$ cat config.mk
export PLATFORM = asap7
export DESIGN_NAME = fetch_pc_unit
export DESIGN_NICKNAME = d
export VERILOG_FILES = /design/src/rtl/fetch_pkg.sv /design/src/rtl/pc_next_sel.sv /design/src/rtl/fetch_pc_unit.sv
export SDC_FILE = /design/constraint.sdc
export NUM_CORES = 1
export LEC_CHECK = 0
export ABC_AREA = 1
export BUFFER_PORTS_ARGS = -buffer_cell BUFx2_ASAP7_75t_R
export CAP_MARGIN = 20
export CORE_AREA = 2 2 13.5 16
export CORNER = TC
export DETAILED_ROUTE_END_ITERATION = 12
export DIE_AREA = 0 0 15.5 18
export PLACE_DENSITY = 0.8
export SLEW_MARGIN = 0
export SYNTH_ARGS = -nofsm -noshare
export SYNTH_HDL_FRONTEND = slang
export SYNTH_SLANG_ARGS = --single-unit
$ cat constraint.sdc
# times in ps, capacitances in fF
create_clock -name clk -period 430 [get_ports clk]
set_input_delay 86 -clock clk [delete_from_list [all_inputs] [get_ports clk]]
set_output_delay 86 -clock clk [all_outputs]
set_load 2 [all_outputs]
$ cat src/rtl/fetch_pkg.sv
// Shared types and PC alignment helpers for the fetch PC unit.
package fetch_pkg;

    typedef enum logic [1:0] {
        PARK = 2'd0,
        REQ  = 2'd1,
        WAIT = 2'd2,
        HOLD = 2'd3
    } fetch_state_t;

    localparam int MAX_XLEN = 64;

    function automatic int align_bits(input int unsigned instr_bytes);
        return $clog2(instr_bytes);
    endfunction

    // Works on the widest supported PC; callers cast to their own XLEN.
    function automatic logic [MAX_XLEN-1:0] align_pc(input logic [MAX_XLEN-1:0] pc,
                                                     input int bits);
        logic [MAX_XLEN-1:0] mask;
        mask = (64'd1 << bits) - 64'd1;
        return pc & ~mask;
    endfunction

endpackage

$ cat src/rtl/pc_next_sel.sv
// Next-state / next-PC selection for the fetch FSM: redirect > increment > hold.
// Reset is applied by the registers in fetch_pc_unit, ahead of everything here.
module pc_next_sel
    import fetch_pkg::*;
#(
    parameter int XLEN        = 32,
    parameter int INSTR_BYTES = 4,
    parameter int ALIGN_BITS  = 2
) (
    input  fetch_state_t    state,
    input  logic [XLEN-1:0] pc,
    input  logic            drop,
    input  logic            we,
    input  logic            redirect_valid,
    input  logic [XLEN-1:0] redirect_pc,
    input  logic            req_ready,
    input  logic            rsp_valid,
    input  logic            instr_ready,
    output fetch_state_t    state_nxt,
    output logic [XLEN-1:0] pc_nxt,
    output logic            drop_nxt,
    output logic            capture
);

    logic [XLEN-1:0] target;
    logic [XLEN-1:0] pc_inc;
    fetch_state_t    resume;

    assign target = XLEN'(align_pc(64'(redirect_pc), ALIGN_BITS));
    assign pc_inc = pc + XLEN'(INSTR_BYTES);
    assign resume = we ? REQ : PARK;

    always_comb begin
        state_nxt = state;
        pc_nxt    = pc;
        drop_nxt  = drop;
        capture   = 1'b0;
        if (redirect_valid) begin
            pc_nxt = target;
        end
        case (state)
            PARK: begin
                if (!redirect_valid && we) begin
                    state_nxt = REQ;
                end
            end
            REQ: begin
                // Accepted together with a redirect: the response is already stale.
                if (req_ready) begin
                    state_nxt = WAIT;
                    drop_nxt  = redirect_valid;
                end
            end
            WAIT: begin
                if (rsp_valid) begin
                    if (drop || redirect_valid) begin
                        drop_nxt  = 1'b0;
                        state_nxt = resume;
                    end else begin
                        capture   = 1'b1;
                        state_nxt = HOLD;
                    end
                end else if (redirect_valid) begin
                    drop_nxt = 1'b1;
                end
            end
            HOLD: begin
                if (redirect_valid) begin
                    state_nxt = resume;
                end else if (instr_ready) begin
                    pc_nxt    = pc_inc;
                    state_nxt = resume;
                end
            end
            default: state_nxt = PARK;
        endcase
    end

endmodule

$ cat src/rtl/fetch_pc_unit.sv
// Architectural fetch PC with a single-outstanding memory request and a
// valid/ready instruction output towards decode.
//
// state | meaning
// PARK  | idle, no request; leaves when fetch is enabled
// REQ   | request to memory presented at pc_out
// WAIT  | request accepted, waiting for the response (may be marked for drop)
// HOLD  | instruction presented to decode
module fetch_pc_unit
    import fetch_pkg::*;
#(
    parameter int              XLEN         = 32,
    parameter logic [XLEN-1:0] RESET_VECTOR = '0,
    parameter int              INSTR_BYTES  = 4
) (
    input  logic            clk,
    input  logic            rst,
    input  logic            we,
    input  logic            redirect_valid,
    input  logic [XLEN-1:0] redirect_pc,
    output logic            req_valid,
    input  logic            req_ready,
    output logic [XLEN-1:0] req_addr,
    input  logic            rsp_valid,
    input  logic [XLEN-1:0] rsp_instr,
    output logic            instr_valid,
    input  logic            instr_ready,
    output logic [XLEN-1:0] instr,
    output logic [XLEN-1:0] instr_pc,
    output logic [XLEN-1:0] pc_out
);

    localparam int ALIGN_BITS = align_bits(INSTR_BYTES);

    fetch_state_t    state;
    fetch_state_t    state_nxt;
    logic [XLEN-1:0] pc;
    logic [XLEN-1:0] pc_nxt;
    logic            drop;
    logic            drop_nxt;
    logic            capture;

    pc_next_sel #(
        .XLEN        (XLEN),
        .INSTR_BYTES (INSTR_BYTES),
        .ALIGN_BITS  (ALIGN_BITS)
    ) u_pc_next_sel (
        .state          (state),
        .pc             (pc),
        .drop           (drop),
        .we             (we),
        .redirect_valid (redirect_valid),
        .redirect_pc    (redirect_pc),
        .req_ready      (req_ready),
        .rsp_valid      (rsp_valid),
        .instr_ready    (instr_ready),
        .state_nxt      (state_nxt),
        .pc_nxt         (pc_nxt),
        .drop_nxt       (drop_nxt),
        .capture        (capture)
    );

    // Handshake valids are decoded from the next state so they leave a flop.
    always_ff @(posedge clk or posedge rst) begin
        if (rst) begin
            state       <= PARK;
            pc          <= RESET_VECTOR;
            drop        <= 1'b0;
            req_valid   <= 1'b0;
            instr_valid <= 1'b0;
            instr       <= '0;
            instr_pc    <= '0;
        end else begin
            state       <= state_nxt;
            pc          <= pc_nxt;
            drop        <= drop_nxt;
            req_valid   <= (state_nxt == REQ);
            instr_valid <= (state_nxt == HOLD);
            if (capture) begin
                instr    <= rsp_instr;
                instr_pc <= pc;
            end
        end
    end

    assign pc_out   = pc;
    assign req_addr = pc;

    a_rsp_only_in_wait: assert property (@(posedge clk) disable iff (rst)
        rsp_valid |-> (state == WAIT));

endmodule

# After elaboration in Yosys (flattened, before gate mapping)
# Index checks and enable logic that the tools add are counted.
[op_classes]
n_addsub = 1
eq_ne = 8
muxes = 20
n_reduce_logical = 6
[op_table]
columns = ["cell", "n"]
rows = [
  ["32-bit two-way mux", 4],
  ["32-bit by 3-bit adder with 32-bit output (second input constant)", 1],
  ["2-bit two-way mux", 6],
  ["1-bit two-way mux", 8],
  ["2-bit one-hot mux with 4 select lines", 1],
  ["2-bit == test (second input constant)", 3],
  ["2-bit by 1-bit == test with 1-bit output (second input constant)", 2],
  ["4-bit AND reduction", 1],
  ["3-bit by 2-bit != test with 1-bit output (second input constant)", 1],
  ["3-bit != test (second input constant)", 1],
  ["2-bit logical NOT", 1],
  ["2-bit != test (second input constant)", 1],
  ["1-bit one-hot mux with 2 select lines", 1],
  ["2-bit nonzero test", 1],
  ["1-bit logical AND", 1],
  ["1-bit logical NOT", 1],
  ["1-bit logical OR", 1],
]
[totals]
ff_bits = 101
in_bits = 71
output_inout_bits = 130
elab_cells = 42

# Logic depth before layout (Yosys ltp)
# Gate-level depths: netlist of run 1.
[depth]
word_depth = 5
ltp_mapped = 9
mapped_depth_nobuf = 8

# Modules after synthesis
# Synthesis of run 1 repeated with hierarchy kept, for this count alone.
[unflattened]
cells_unflattened = 671
hier_area_um2 = 89.273
[modules_own_cells]
columns = ["module", "n_inst", "cells_each", "area_each_um2", "seq_area_each_um2"]
rows = [
  ["fetch_pc_unit", 1, 414, 62.038, 38.287],
  ["pc_next_sel", 1, 257, 27.235, 0.000],
]

# Worst setup path before layout of run 1
# Ideal clock, no wire load.
[synth_timing]
path_type = "register -> register"
startpoint = "register pc[2], in the netlist pc_out[2]"
endpoint = "register pc[17], in the netlist pc_out[17]"
setup_time_ps = 18.7
t_arrival_ps = 245.8
required_time_ps = 411.3
slack_ps = 165.4
stages_incl_launch_ff = 9
path_cell_list = "DFFASRHQNx1 -> NOR2x2 -> NAND2x2 -> NOR2x2 -> NAND2x2 -> BUFx12f -> NOR2x2 -> XOR2x2 -> AO21x2"
[synth_between]
elab_chain_len = 4
[synth_lines]
columns = ["item", "line", "source"]
rows = [
  ["start: declaration", "fetch_pc_unit.sv:37", "logic [XLEN-1:0] pc;"],
  ["start signal: assignment", "fetch_pc_unit.sv:75", "pc <= pc_nxt;"],
  ["32-bit by 3-bit adder with 32-bit output", "pc_next_sel.sv:30", "assign pc_inc = pc + XLEN'(INSTR_BYTES);"],
  ["32-bit two-way mux", "pc_next_sel.sv:70", "end else if (instr_ready) begin"],
  ["32-bit two-way mux", "pc_next_sel.sv:68", "if (redirect_valid) begin"],
  ["32-bit two-way mux", "pc_next_sel.sv:41", "case (state)"],
]
# No other way between the ends.
# A chain may end at the register's enable or synchronous reset.

# Final worst setup path of run 1
[layout_timing]
startpoint = "register state[1]"
endpoint = "register instr[21]"
[layout_between]
elab_chain_len = 2
[layout_lines]
columns = ["item", "line", "source"]
rows = [
  ["start: declaration", "fetch_pc_unit.sv:35", "fetch_state_t state;"],
  ["start signal: assignment", "fetch_pc_unit.sv:74", "state <= state_nxt;"],
  ["2-bit == test", "pc_next_sel.sv:41", ""],
  ["1-bit two-way mux", "pc_next_sel.sv:41", ""],
  ["end signal: assignment", "fetch_pc_unit.sv:80", "instr <= rsp_instr;"],
  ["end: declaration", "fetch_pc_unit.sv:28", "output logic [XLEN-1:0] instr,"],
]
# No other way between the ends.

==> flow_metrics.tcl, run 1 <==
set metrics [dict create \
    required_ps 492 \
    gp_congestion 0.556 \
    drtPass1Iterations 4 \
    fin_crit_sh_pct 74.2 \
    whs_endpoint "pc_out[16]$_DFF_PP0_" \
    crit_top_cell "INVx2" \
    seqCellArea_um2 38.3 \
    worstRegToRegCells 7 \
    critPathKind "flip-flop to flip-flop" \
    ys_top_cells_by_area "DFFASRHQNx1 (46%), NOR2x1 (11%), AO21x1 (9.5%), INVx1 (6.0%), BUFx2 (3.8%)" \
    port_buffers 198 \
    maxSlewHeadroom_pct 56.8 \
    vdd_drop_max_uv 2750 \
    multi_input_area_um2 34.2 \
    wl_per_cell_um 1.97 \
    fillCellCount 895 \
    route.detailed.drc 0 \
    setup.worst_path.end_class "flip-flop" \
    die_area_um2 279 \
    drt_iter0_markers 170 \
    path_cells "INVx2, AND3x1, INVx2, NOR2x2, BUFx6f, NOR2x1, AO21x1" \
    tritoncts "done" \
    holdPathStages 3 \
    hold_start "redirect_pc[16]" \
    yosysWarnings 1 \
    cts_setup_buffers 0 \
    num_rows 51 \
    layout_setup_ws_ps 111 \
    fin_crit_ps 319 \
    synthToLayoutAreaGrowth_pct 24.1 \
    grt_usage_pct 8.36 \
    htreeDepth 3 \
    grt_pass1_wl_mm 3.02 \
    die_h_um 18 \
    syn_area_um2 82.5 \
    setup.worst_path.start_class "flip-flop" \
    setup_viol 0 \
    critPathMaxStageDelay_ps 82 \
    rsz0062_at_grt "no" \
    die_w_um 15.5 \
    reg2reg_from "state[1]$_DFF_PP0_" \
    via_per_inst 6.12 \
    synth_ff_type "DFFASRHQNx1" \
    path_clk_slew_ps 33 \
    cap_violations 0 \
    place_hpwl_mm 1.55 \
    initial_core_util_pct 52.3 \
    timing.rr.end "instr[21]$_DFFE_PP0P_" \
    synth.most_common_cell "INVx1" \
    seq_area_frac_synth_pct 46.4 \
    grt_max_degree 60 \
    ctsHoldBuffers 0 \
    slew_viol_final 0 \
    finClkSkew_ps 6.70 \
    async_reset_ff_share_pct 100 \
    cp.arrival_ps 380 \
    finalHoldViolCount 0 \
    dp_slack_ps 114 \
    ant_nets 0 \
    clk_latency_ps 68 \
    antenna_cells 0 \
    clock.fmax_ghz 3.13 \
    cts_root_buf "BUFx4" \
    ff2ff_setup_slack_ps 111 \
    nNetsFinal 956 \
    wirelength_mm 1.95 \
    setup_tns_ps 0 \
    postSynthAreaPerCell_um2 0.132 \
    cp_max_fo 42 \
    status "completed" \
    synthCells 627 \
    yosysTopAreaCellShare_pct 46.4 \
    cts_buffer_depth 2 \
    ys_ff_latch 101 \
    synth_top_area_cell "DFFASRHQNx1" \
    synth.distinct_cells 35 \
    ctsResizeCount 0 \
    netlist_top_cells_count "INVx1 (114), NOR2x1 (104), DFFASRHQNx1 (101)" \
    p_leak_nw 63.1 \
    worst_pin_slew_ps 138 \
    core_area_um2 158 \
    cts_sinks 101 \
    globalRoute.totalOverflow 0 \
    cp_slowest_cell "DFFASRHQNx1" \
    drive_gt1_share_pct 30.7 \
    p_per_area_mw_per_mm2 11900 \
    grt_pass1_vias 5583 \
    io_pins 201 \
    cts_buffers 9 \
    vias 6067 \
    hold_class "input pin to flip-flop" \
]
-- kinds of logic after synthesis --
| kind of cell | count (synthesis) | share of synthesized area [%] |
|---|---|---|
| AO/OA/AOI/OAI | 143 | 17.4 |
| other | 1 | 0.0530 |
| AND/OR/NAND/NOR | 196 | 22.2 |
| XOR/XNOR | 10 | 1.96 |
| buffers and inverters | 176 | 12.0 |
| flip-flops | 101 | 46.4 |
-- worst max path at each step --
stage,startpoint,endpoint,slack [ps],cells past startpoint
after floorplan,rst,drop$_DFFE_PP0P_,76,1
after global placement,rsp_valid,instr[19]$_DFFE_PP0P_,116,6
after detailed placement,rsp_valid,instr[29]$_DFFE_PP0P_,114,6
after CTS,state[1]$_DFF_PP0_,instr[20]$_DFFE_PP0P_,114,7
after global routing,state[1]$_DFF_PP0_,instr[30]$_DFFE_PP0P_,96,7
final,state[1]$_DFF_PP0_,instr[21]$_DFFE_PP0P_,111,7
-- through the flow --
stage / cells / hold WS (ps) / total power [mW] / util [%] / area (um2)
final: 992 / 31.6 / 1.22 / 65.0 / 102
after global routing: 992 / 29.0 / 1.27 / 65.0 / 102
after CTS: 992 / 31.1 / 1.23 / 65.0 / 102
after detailed placement: 976 / 60.0 / 1.07 / 63.7 / 100
after global placement: 976 / 59.7 / 1.06 / 63.7 / 100
after floorplan: 727 / 57.4 / 0.895 / - / 86.9
-- per-layer routing --
metal  part of all wire [%]  track usage [%]  wire, um
M4                      9.9             2.89       193
M5                      6.9             3.66       135
M3                       47             16.1       914
M7                        0                0         0
M2                       36             18.4       710
M6                        0                0         0
-- critical path, delay by kind of cell, from the launching register on --
kind                   cells  cell delay [ps]
AO/OA/AOI/OAI              1               25
buffers and inverters      3               91
flip-flops                 1               82
AND/OR/NAND/NOR            3               95
-- layout by cell type (no fill, tap or decap), types with 6 or more instances in the layout --
| master | Yosys | layout |
|---|---|---|
| INVx1 | 114 | 113 |
| AND3x1 | 12 | 12 |
| XOR2x2 | 9 | 9 |
| NOR2x1 | 104 | 104 |
| OAI21x1 | 14 | 14 |
| AO21x1 | 90 | 90 |
| DFFASRHQNx1 | 101 | 101 |
| TIEHIx1 | 1 | 101 |
| NAND2x1 | 31 | 31 |
| OR3x1 | 7 | 7 |
| AND4x1 | 6 | 6 |
| AO22x1 | 12 | 12 |
| AND2x2 | 16 | 16 |
| BUFx4 | 0 | 9 |
| BUFx2 | 43 | 198 |
| AOI21x1 | 11 | 11 |
-- flip-flops by register name, summed over array words and instances, names as in the netlist --
register	cells
instr_pc	32
state	2
pc_out	32
instr	32
req_valid	1
drop	1
instr_valid	1
-- report_power, final --
part / internal [mW] / switching, mW / total, mW
Clock: 0.0625 / 0.0983 / 0.161
Combinational: 0.268 / 0.285 / 0.554
Sequential: 0.414 / 0.0875 / 0.502
Total: 0.745 / 0.471 / 1.22
-- area by class of cell --
type	instances	share of cell area [%]
Tap cell	102	2.90
Clock buffer	11	1.27
Timing Repair Buffer	203	14.7
Clock inverter	5	0.683
Tie cell	101	4.31
Sequential cell	101	37.4
Inverter	120	5.28
Multi-Input combinational cell	349	33.4
Power figures use the tool's default switching activity.
==> run 2: changes to the inputs <==
Clock period 430 ps to 295 ps, I/O delays scaled along.
==> run 2 against run 1 <==
  * Clock power grew 48%
  * Sequential power up 45%
  * Count of clock-buffer cells in the layout rose by 1
  * Combinational power up 48%
  * Critical path depth unchanged
  * Sequential share of layout area shrank 0.32 points
  * Worst setup slack lost 110 ps
  * Cell count up 0.81%
  * Critical path type unchanged
  * Hold slack got worse by 25 ps
  * Clock skew decreased by 1.8 ps
  * Design area is 0.87% higher
==> flow_metrics.tcl, run 2 (synthesis results as in run 1) <==
set metrics [dict create \
    cp_max_fo 66 \
    ant_nets 0 \
    path_cells "INVx2, AND3x1, INVx2, NOR2x2, BUFx24, NOR2x1, AO21x1" \
    initial_core_util_pct 52.3 \
    setup.worst_path.start_class "flip-flop" \
    path_clk_slew_ps 29 \
    cts_root_buf "BUFx4" \
    ff2ff_setup_slack_ps 4 \
    placed_area_um2 101 \
    finalHoldViolCount 0 \
    fin_crit_sh_pct 98.6 \
    finalPower_mw 1.79 \
    clk_latency_ps 67 \
    ctsResizeCount 0 \
    nNetsFinal 964 \
    gp_congestion 0.549 \
    reg2reg_from "state[1]$_DFF_PP0_" \
    setup_tns_ps 0 \
    hold_class "input pin to flip-flop" \
    cp_slowest_cell "DFFASRHQNx1" \
    status "completed" \
    p_per_area_mw_per_mm2 17300 \
    worst_pin_slew_ps 130 \
    maxSlewHeadroom_pct 59.3 \
    critPathMaxStageDelay_ps 77 \
    busiest_layer "M2" \
    cts_buffers 9 \
    final_cell_mix "BUFx2 (198), INVx1 (113), NOR2x1 (104), DFFASRHQNx1 (101), TIEHIx1 (101)" \
    final_cells 1000 \
    dp_slack_ps 16.0 \
    via_per_inst 6.15 \
    crit_family "simple AND/OR/NAND/NOR gates" \
    vias 6146 \
    hold_ws_ps 6.89 \
    vdd_drop_max_uv 3690 \
    drt_iter0_markers 212 \
    htreeDepth 3 \
    place_inst 983 \
    cp_num_cells 7 \
    setup.worst_path.end_class "flip-flop" \
    num_rows 51 \
    die_area_um2 279 \
    critPathKind "flip-flop to flip-flop" \
    rsz0062_at_grt "no" \
    cts_sinks 101 \
    drive_gt1_share_pct 31.3 \
    worstRegToRegCells 7 \
    grt_use_m2_pct 18.4 \
    port_buffers 198 \
    final_util_pct 65.5 \
    grt_pass1_wl_mm 3.03 \
    cp.arrival_ps 354 \
    clock.fmax_ghz 3.44 \
    grt_pass1_vias 5656 \
    antenna_cells 0 \
    timing.rr.end "instr[28]$_DFFE_PP0P_" \
    fin_crit_ps 291 \
    layout_commonest_cell "BUFx2" \
    grt_max_degree 67 \
    ctsHoldBuffers 0 \
    setup_viol 0 \
    place_hpwl_mm 1.56 \
    core_area_um2 158 \
    drtPass1Iterations 4 \
    layout_setup_ws_ps 4.24 \
    die_h_um 18 \
    tritoncts "done" \
    io_pins 201 \
    crit_buf_inv 3 \
    p_leak_nw 65.3 \
    finClkSkew_ps 4.95 \
    m3_usage_pct 16.1 \
    slew_viol_final 0 \
    wirelength_mm 1.95 \
    cts_buffer_depth 2 \
    crit_top_cell "INVx2" \
    cts_setup_buffers 0 \
    required_ps 358 \
    route.detailed.drc 0 \
    final_area_um2 103 \
    startpoint "state[1]$_DFF_PP0_" \
    cap_violations 0 \
    grt_usage_pct 8.42 \
    synthToLayoutAreaGrowth_pct 25.2 \
    die_w_um 15.5 \
    m4_usage_pct 3.00 \
    endpoint "instr[28]$_DFFE_PP0P_" \
    globalRoute.totalOverflow 0 \
    wl_per_cell_um 1.95 \
]
[run 2: cell types whose count changed in the layout (fill, tap and decap cells not counted)]
cell / before / now
BUFx3: 1 / 8
INVx3: 2 / 4
BUFx10: 1 / 2
BUFx24: 0 / 1
CKINVDCx5p33: 1 / 0
INVx4: 1 / 0
INVx5: 2 / 1
[run 2: final cells by class]
| cell class | count | area (um2) |
|---|---|---|
| fill | 916 | 54.3 |
| tap | 102 | 2.97 |
| tie | 101 | 4.42 |
| clock inverter | 4 | 0.335 |
| inverter | 120 | 5.41 |
| multi-input combinational | 349 | 34.2 |
| timing repair buffer | 211 | 16.2 |
| clock buffer | 12 | 1.50 |
| sequential | 101 | 38.3 |
[run 2: worst reg2reg max path: stages (launching register included)]
cell	delay (ps)
DFFASRHQNx1	77
INVx2	20
AND3x1	30
INVx2	13
NOR2x2	31
BUFx24	44
NOR2x1	47
AO21x1	26
[run 2: power by group]
group	switching [mW]	internal, mW	total (mW)
registers	0.126	0.604	0.729
clock network	0.137	0.102	0.238
logic	0.420	0.398	0.819
[run 2: worst min path at each step]
stage / from / to / slack, ps / cells past startpoint
after global placement: pc_out[1]$_DFFE_PP0P_ / pc_out[1]$_DFFE_PP0P_ / 60 / 1
after global routing: redirect_pc[16] / pc_out[16]$_DFF_PP0_ / 2 / 3
after floorplan: pc_out[0]$_DFFE_PP0P_ / pc_out[0]$_DFFE_PP0P_ / 57 / 1
final: redirect_pc[16] / pc_out[16]$_DFF_PP0_ / 7 / 3
after detailed placement: pc_out[0]$_DFFE_PP0P_ / pc_out[0]$_DFFE_PP0P_ / 60 / 1
after CTS: redirect_pc[16] / pc_out[16]$_DFF_PP0_ / 5 / 3
[run 2: per-layer routing]
layer	wire [um]	up-vias
M1	-	2346
M2	696	3237
M3	904	445
M4	214	116
M5	135	2
M6	0	0
M7	0	-
==> run 3: changes to the inputs <==
Settings changed: CORE_AREA 2 2 13.5 16 to 2 2 13.3 15.8, DIE_AREA 0 0 15.5 18 to 0 0 15.3 17.8, PLACE_DENSITY 0.8 to 0.82.
Clock period 295 ps to 380 ps, I/O delays scaled along.
==> run 3 against run 2 <==
  * Maximum frequency fell by 8.1%
  * Design area fell by 1.0%
  * Sequential share of layout area rose by 0.39 points
  * Via count barely moved
  * Sequential power fell by 22%
  * Core utilization rose by 1.9 points
  * Die area fell by 2.4%
  * Critical path depth did not move
  * Count of clock-buffer cells in the layout fell by 3
  * Clock power fell by 28%
  * Worst setup slack improved by 59 ps
==> flow_metrics.tcl, run 3 (synthesis results as in run 1) <==
set metrics [dict create \
    crit_buf_inv 3 \
    maxSlewHeadroom_pct 51.2 \
    die_h_um 17.8 \
    p_per_area_mw_per_mm2 13400 \
    final_cell_mix "BUFx2 (198), INVx1 (113), NOR2x1 (104), DFFASRHQNx1 (101), TIEHIx1 (101)" \
    grt_usage_pct 8.43 \
    critPathMaxStageDelay_ps 83 \
    setup.worst_path.start_class "flip-flop" \
    initial_core_util_pct 54.4 \
    hold_class "input pin to flip-flop" \
    synthToLayoutAreaGrowth_pct 23.9 \
    fin_crit_ps 316 \
    nNetsFinal 957 \
    place_hpwl_mm 1.53 \
    placed_area_um2 100 \
    worstRegToRegCells 7 \
    hold_ws_ps 21.2 \
    clock.fmax_ghz 3.16 \
    cts_sinks 101 \
    seqCellArea_um2 38.3 \
    layout_setup_ws_ps 63.6 \
    timing.rr.end "instr[9]$_DFFE_PP0P_" \
    crit_family "buffers and inverters" \
    status "completed" \
    wl_per_cell_um 1.94 \
    grt_max_degree 57 \
    cp.arrival_ps 381 \
    final_util_pct 67.4 \
    drtPass1Iterations 3 \
    fin_crit_sh_pct 83.3 \
    grt_pass1_vias 5553 \
    critPathKind "flip-flop to flip-flop" \
    crit_top_cell "INVx2" \
    ff2ff_setup_slack_ps 64 \
    finClkSkew_ps 7.10 \
    drt_iter0_markers 171 \
    p_leak_nw 62.8 \
    vdd_drop_max_uv 7520 \
    setup_tns_ps 0 \
    final_area_um2 102 \
    finalHoldViolCount 0 \
    path_clk_slew_ps 33 \
    cp_slowest_cell "DFFASRHQNx1" \
    finalPower_mw 1.37 \
    tritoncts "done" \
    htreeDepth 3 \
    slew_viol_final 0 \
    num_rows 50 \
    die_area_um2 272 \
    cap_violations 0 \
    gp_congestion 0.576 \
    vias 6147 \
    grt_pass1_wl_mm 2.96 \
    cts_buffers 9 \
    reg2reg_from "state[1]$_DFF_PP0_" \
    cts_setup_buffers 0 \
    ant_nets 0 \
    via_per_inst 6.20 \
    drive_gt1_share_pct 30.8 \
    rsz0062_at_grt "no" \
    place_inst 975 \
    port_buffers 198 \
    clk_latency_ps 69 \
    antenna_cells 0 \
    required_ps 445 \
    cp_num_cells 7 \
    layout_commonest_cell "BUFx2" \
    whs_endpoint "pc_out[16]$_DFF_PP0_" \
    cts_root_buf "BUFx4" \
    core_area_um2 152 \
    holdPathStages 3 \
    cp_max_fo 38 \
    wirelength_mm 1.93 \
    fillCellCount 865 \
    path_cells "INVx2, AND3x1, INVx2, NOR2x2, BUFx3, NOR2x1, AO21x1" \
    setup_viol 0 \
    die_w_um 15.3 \
    setup.worst_path.end_class "flip-flop" \
    final_cells 991 \
    worst_pin_slew_ps 156 \
    route.detailed.drc 0 \
    multi_input_area_um2 34.2 \
    ctsHoldBuffers 0 \
    hold_start "redirect_pc[16]" \
    ctsResizeCount 0 \
    globalRoute.totalOverflow 0 \
    dp_slack_ps 45.9 \
    cts_buffer_depth 2 \
    io_pins 201 \
]
-- run 3: cell count changes in the layout (fill, tap and decap cells not counted) --
cell | previous run | this run
BUFx10 | 2 | 1
BUFx24 | 1 | 0
BUFx3 | 8 | 4
BUFx6f | 4 | 1
BUFx8 | 1 | 0
CKINVDCx6p67 | 0 | 1
INVx5 | 1 | 3
INVx6 | 1 | 0
INVx8 | 0 | 1
-- run 3: area by class of cell --
class | instances | area share [%]
Inverter | 120 | 5.29
Clock inverter | 7 | 0.898
Clock buffer | 9 | 0.898
Multi-Input combinational cell | 349 | 33.5
Timing Repair Buffer | 204 | 14.8
Tie cell | 101 | 4.32
Tap cell | 100 | 2.85
Sequential cell | 101 | 37.4
-- run 3: how the worst max path moves through the flow --
stage | start | endpoint
finish | state[1]$_DFF_PP0_ | instr[9]$_DFFE_PP0P_
floorplan | rst | drop$_DFFE_PP0P_
global placement | redirect_valid | instr[10]$_DFFE_PP0P_
detailed placement | redirect_valid | instr[9]$_DFFE_PP0P_
global route | state[1]$_DFF_PP0_ | instr[9]$_DFFE_PP0P_
CTS | state[1]$_DFF_PP0_ | instr[9]$_DFFE_PP0P_
-- run 3: where the power goes --
part / internal, mW / switching, mW / total (mW)
Clock: 0.0547 / 0.117 / 0.172
Combinational: 0.303 / 0.322 / 0.625
Sequential: 0.468 / 0.0994 / 0.568
Total: 0.827 / 0.538 / 1.37
-- run 3: worst reg2reg max path, stage by stage (launching register included) --
cell and delay [ps]:
DFFASRHQNx1 83, INVx2 22, AND3x1 31, INVx2 13, NOR2x2 31, BUFx3 69
NOR2x1 39, AO21x1 26
-- run 3: layer usage --
metal  up-vias  wire [um]  global-route usage (%)
M2        3264        679                    18.3
M7           -          0                       0
M1        2332          -                       -
M5           2        122                    3.34
M6           0          0                       0
M4         127        210                    2.76
M3         422        912                    16.9
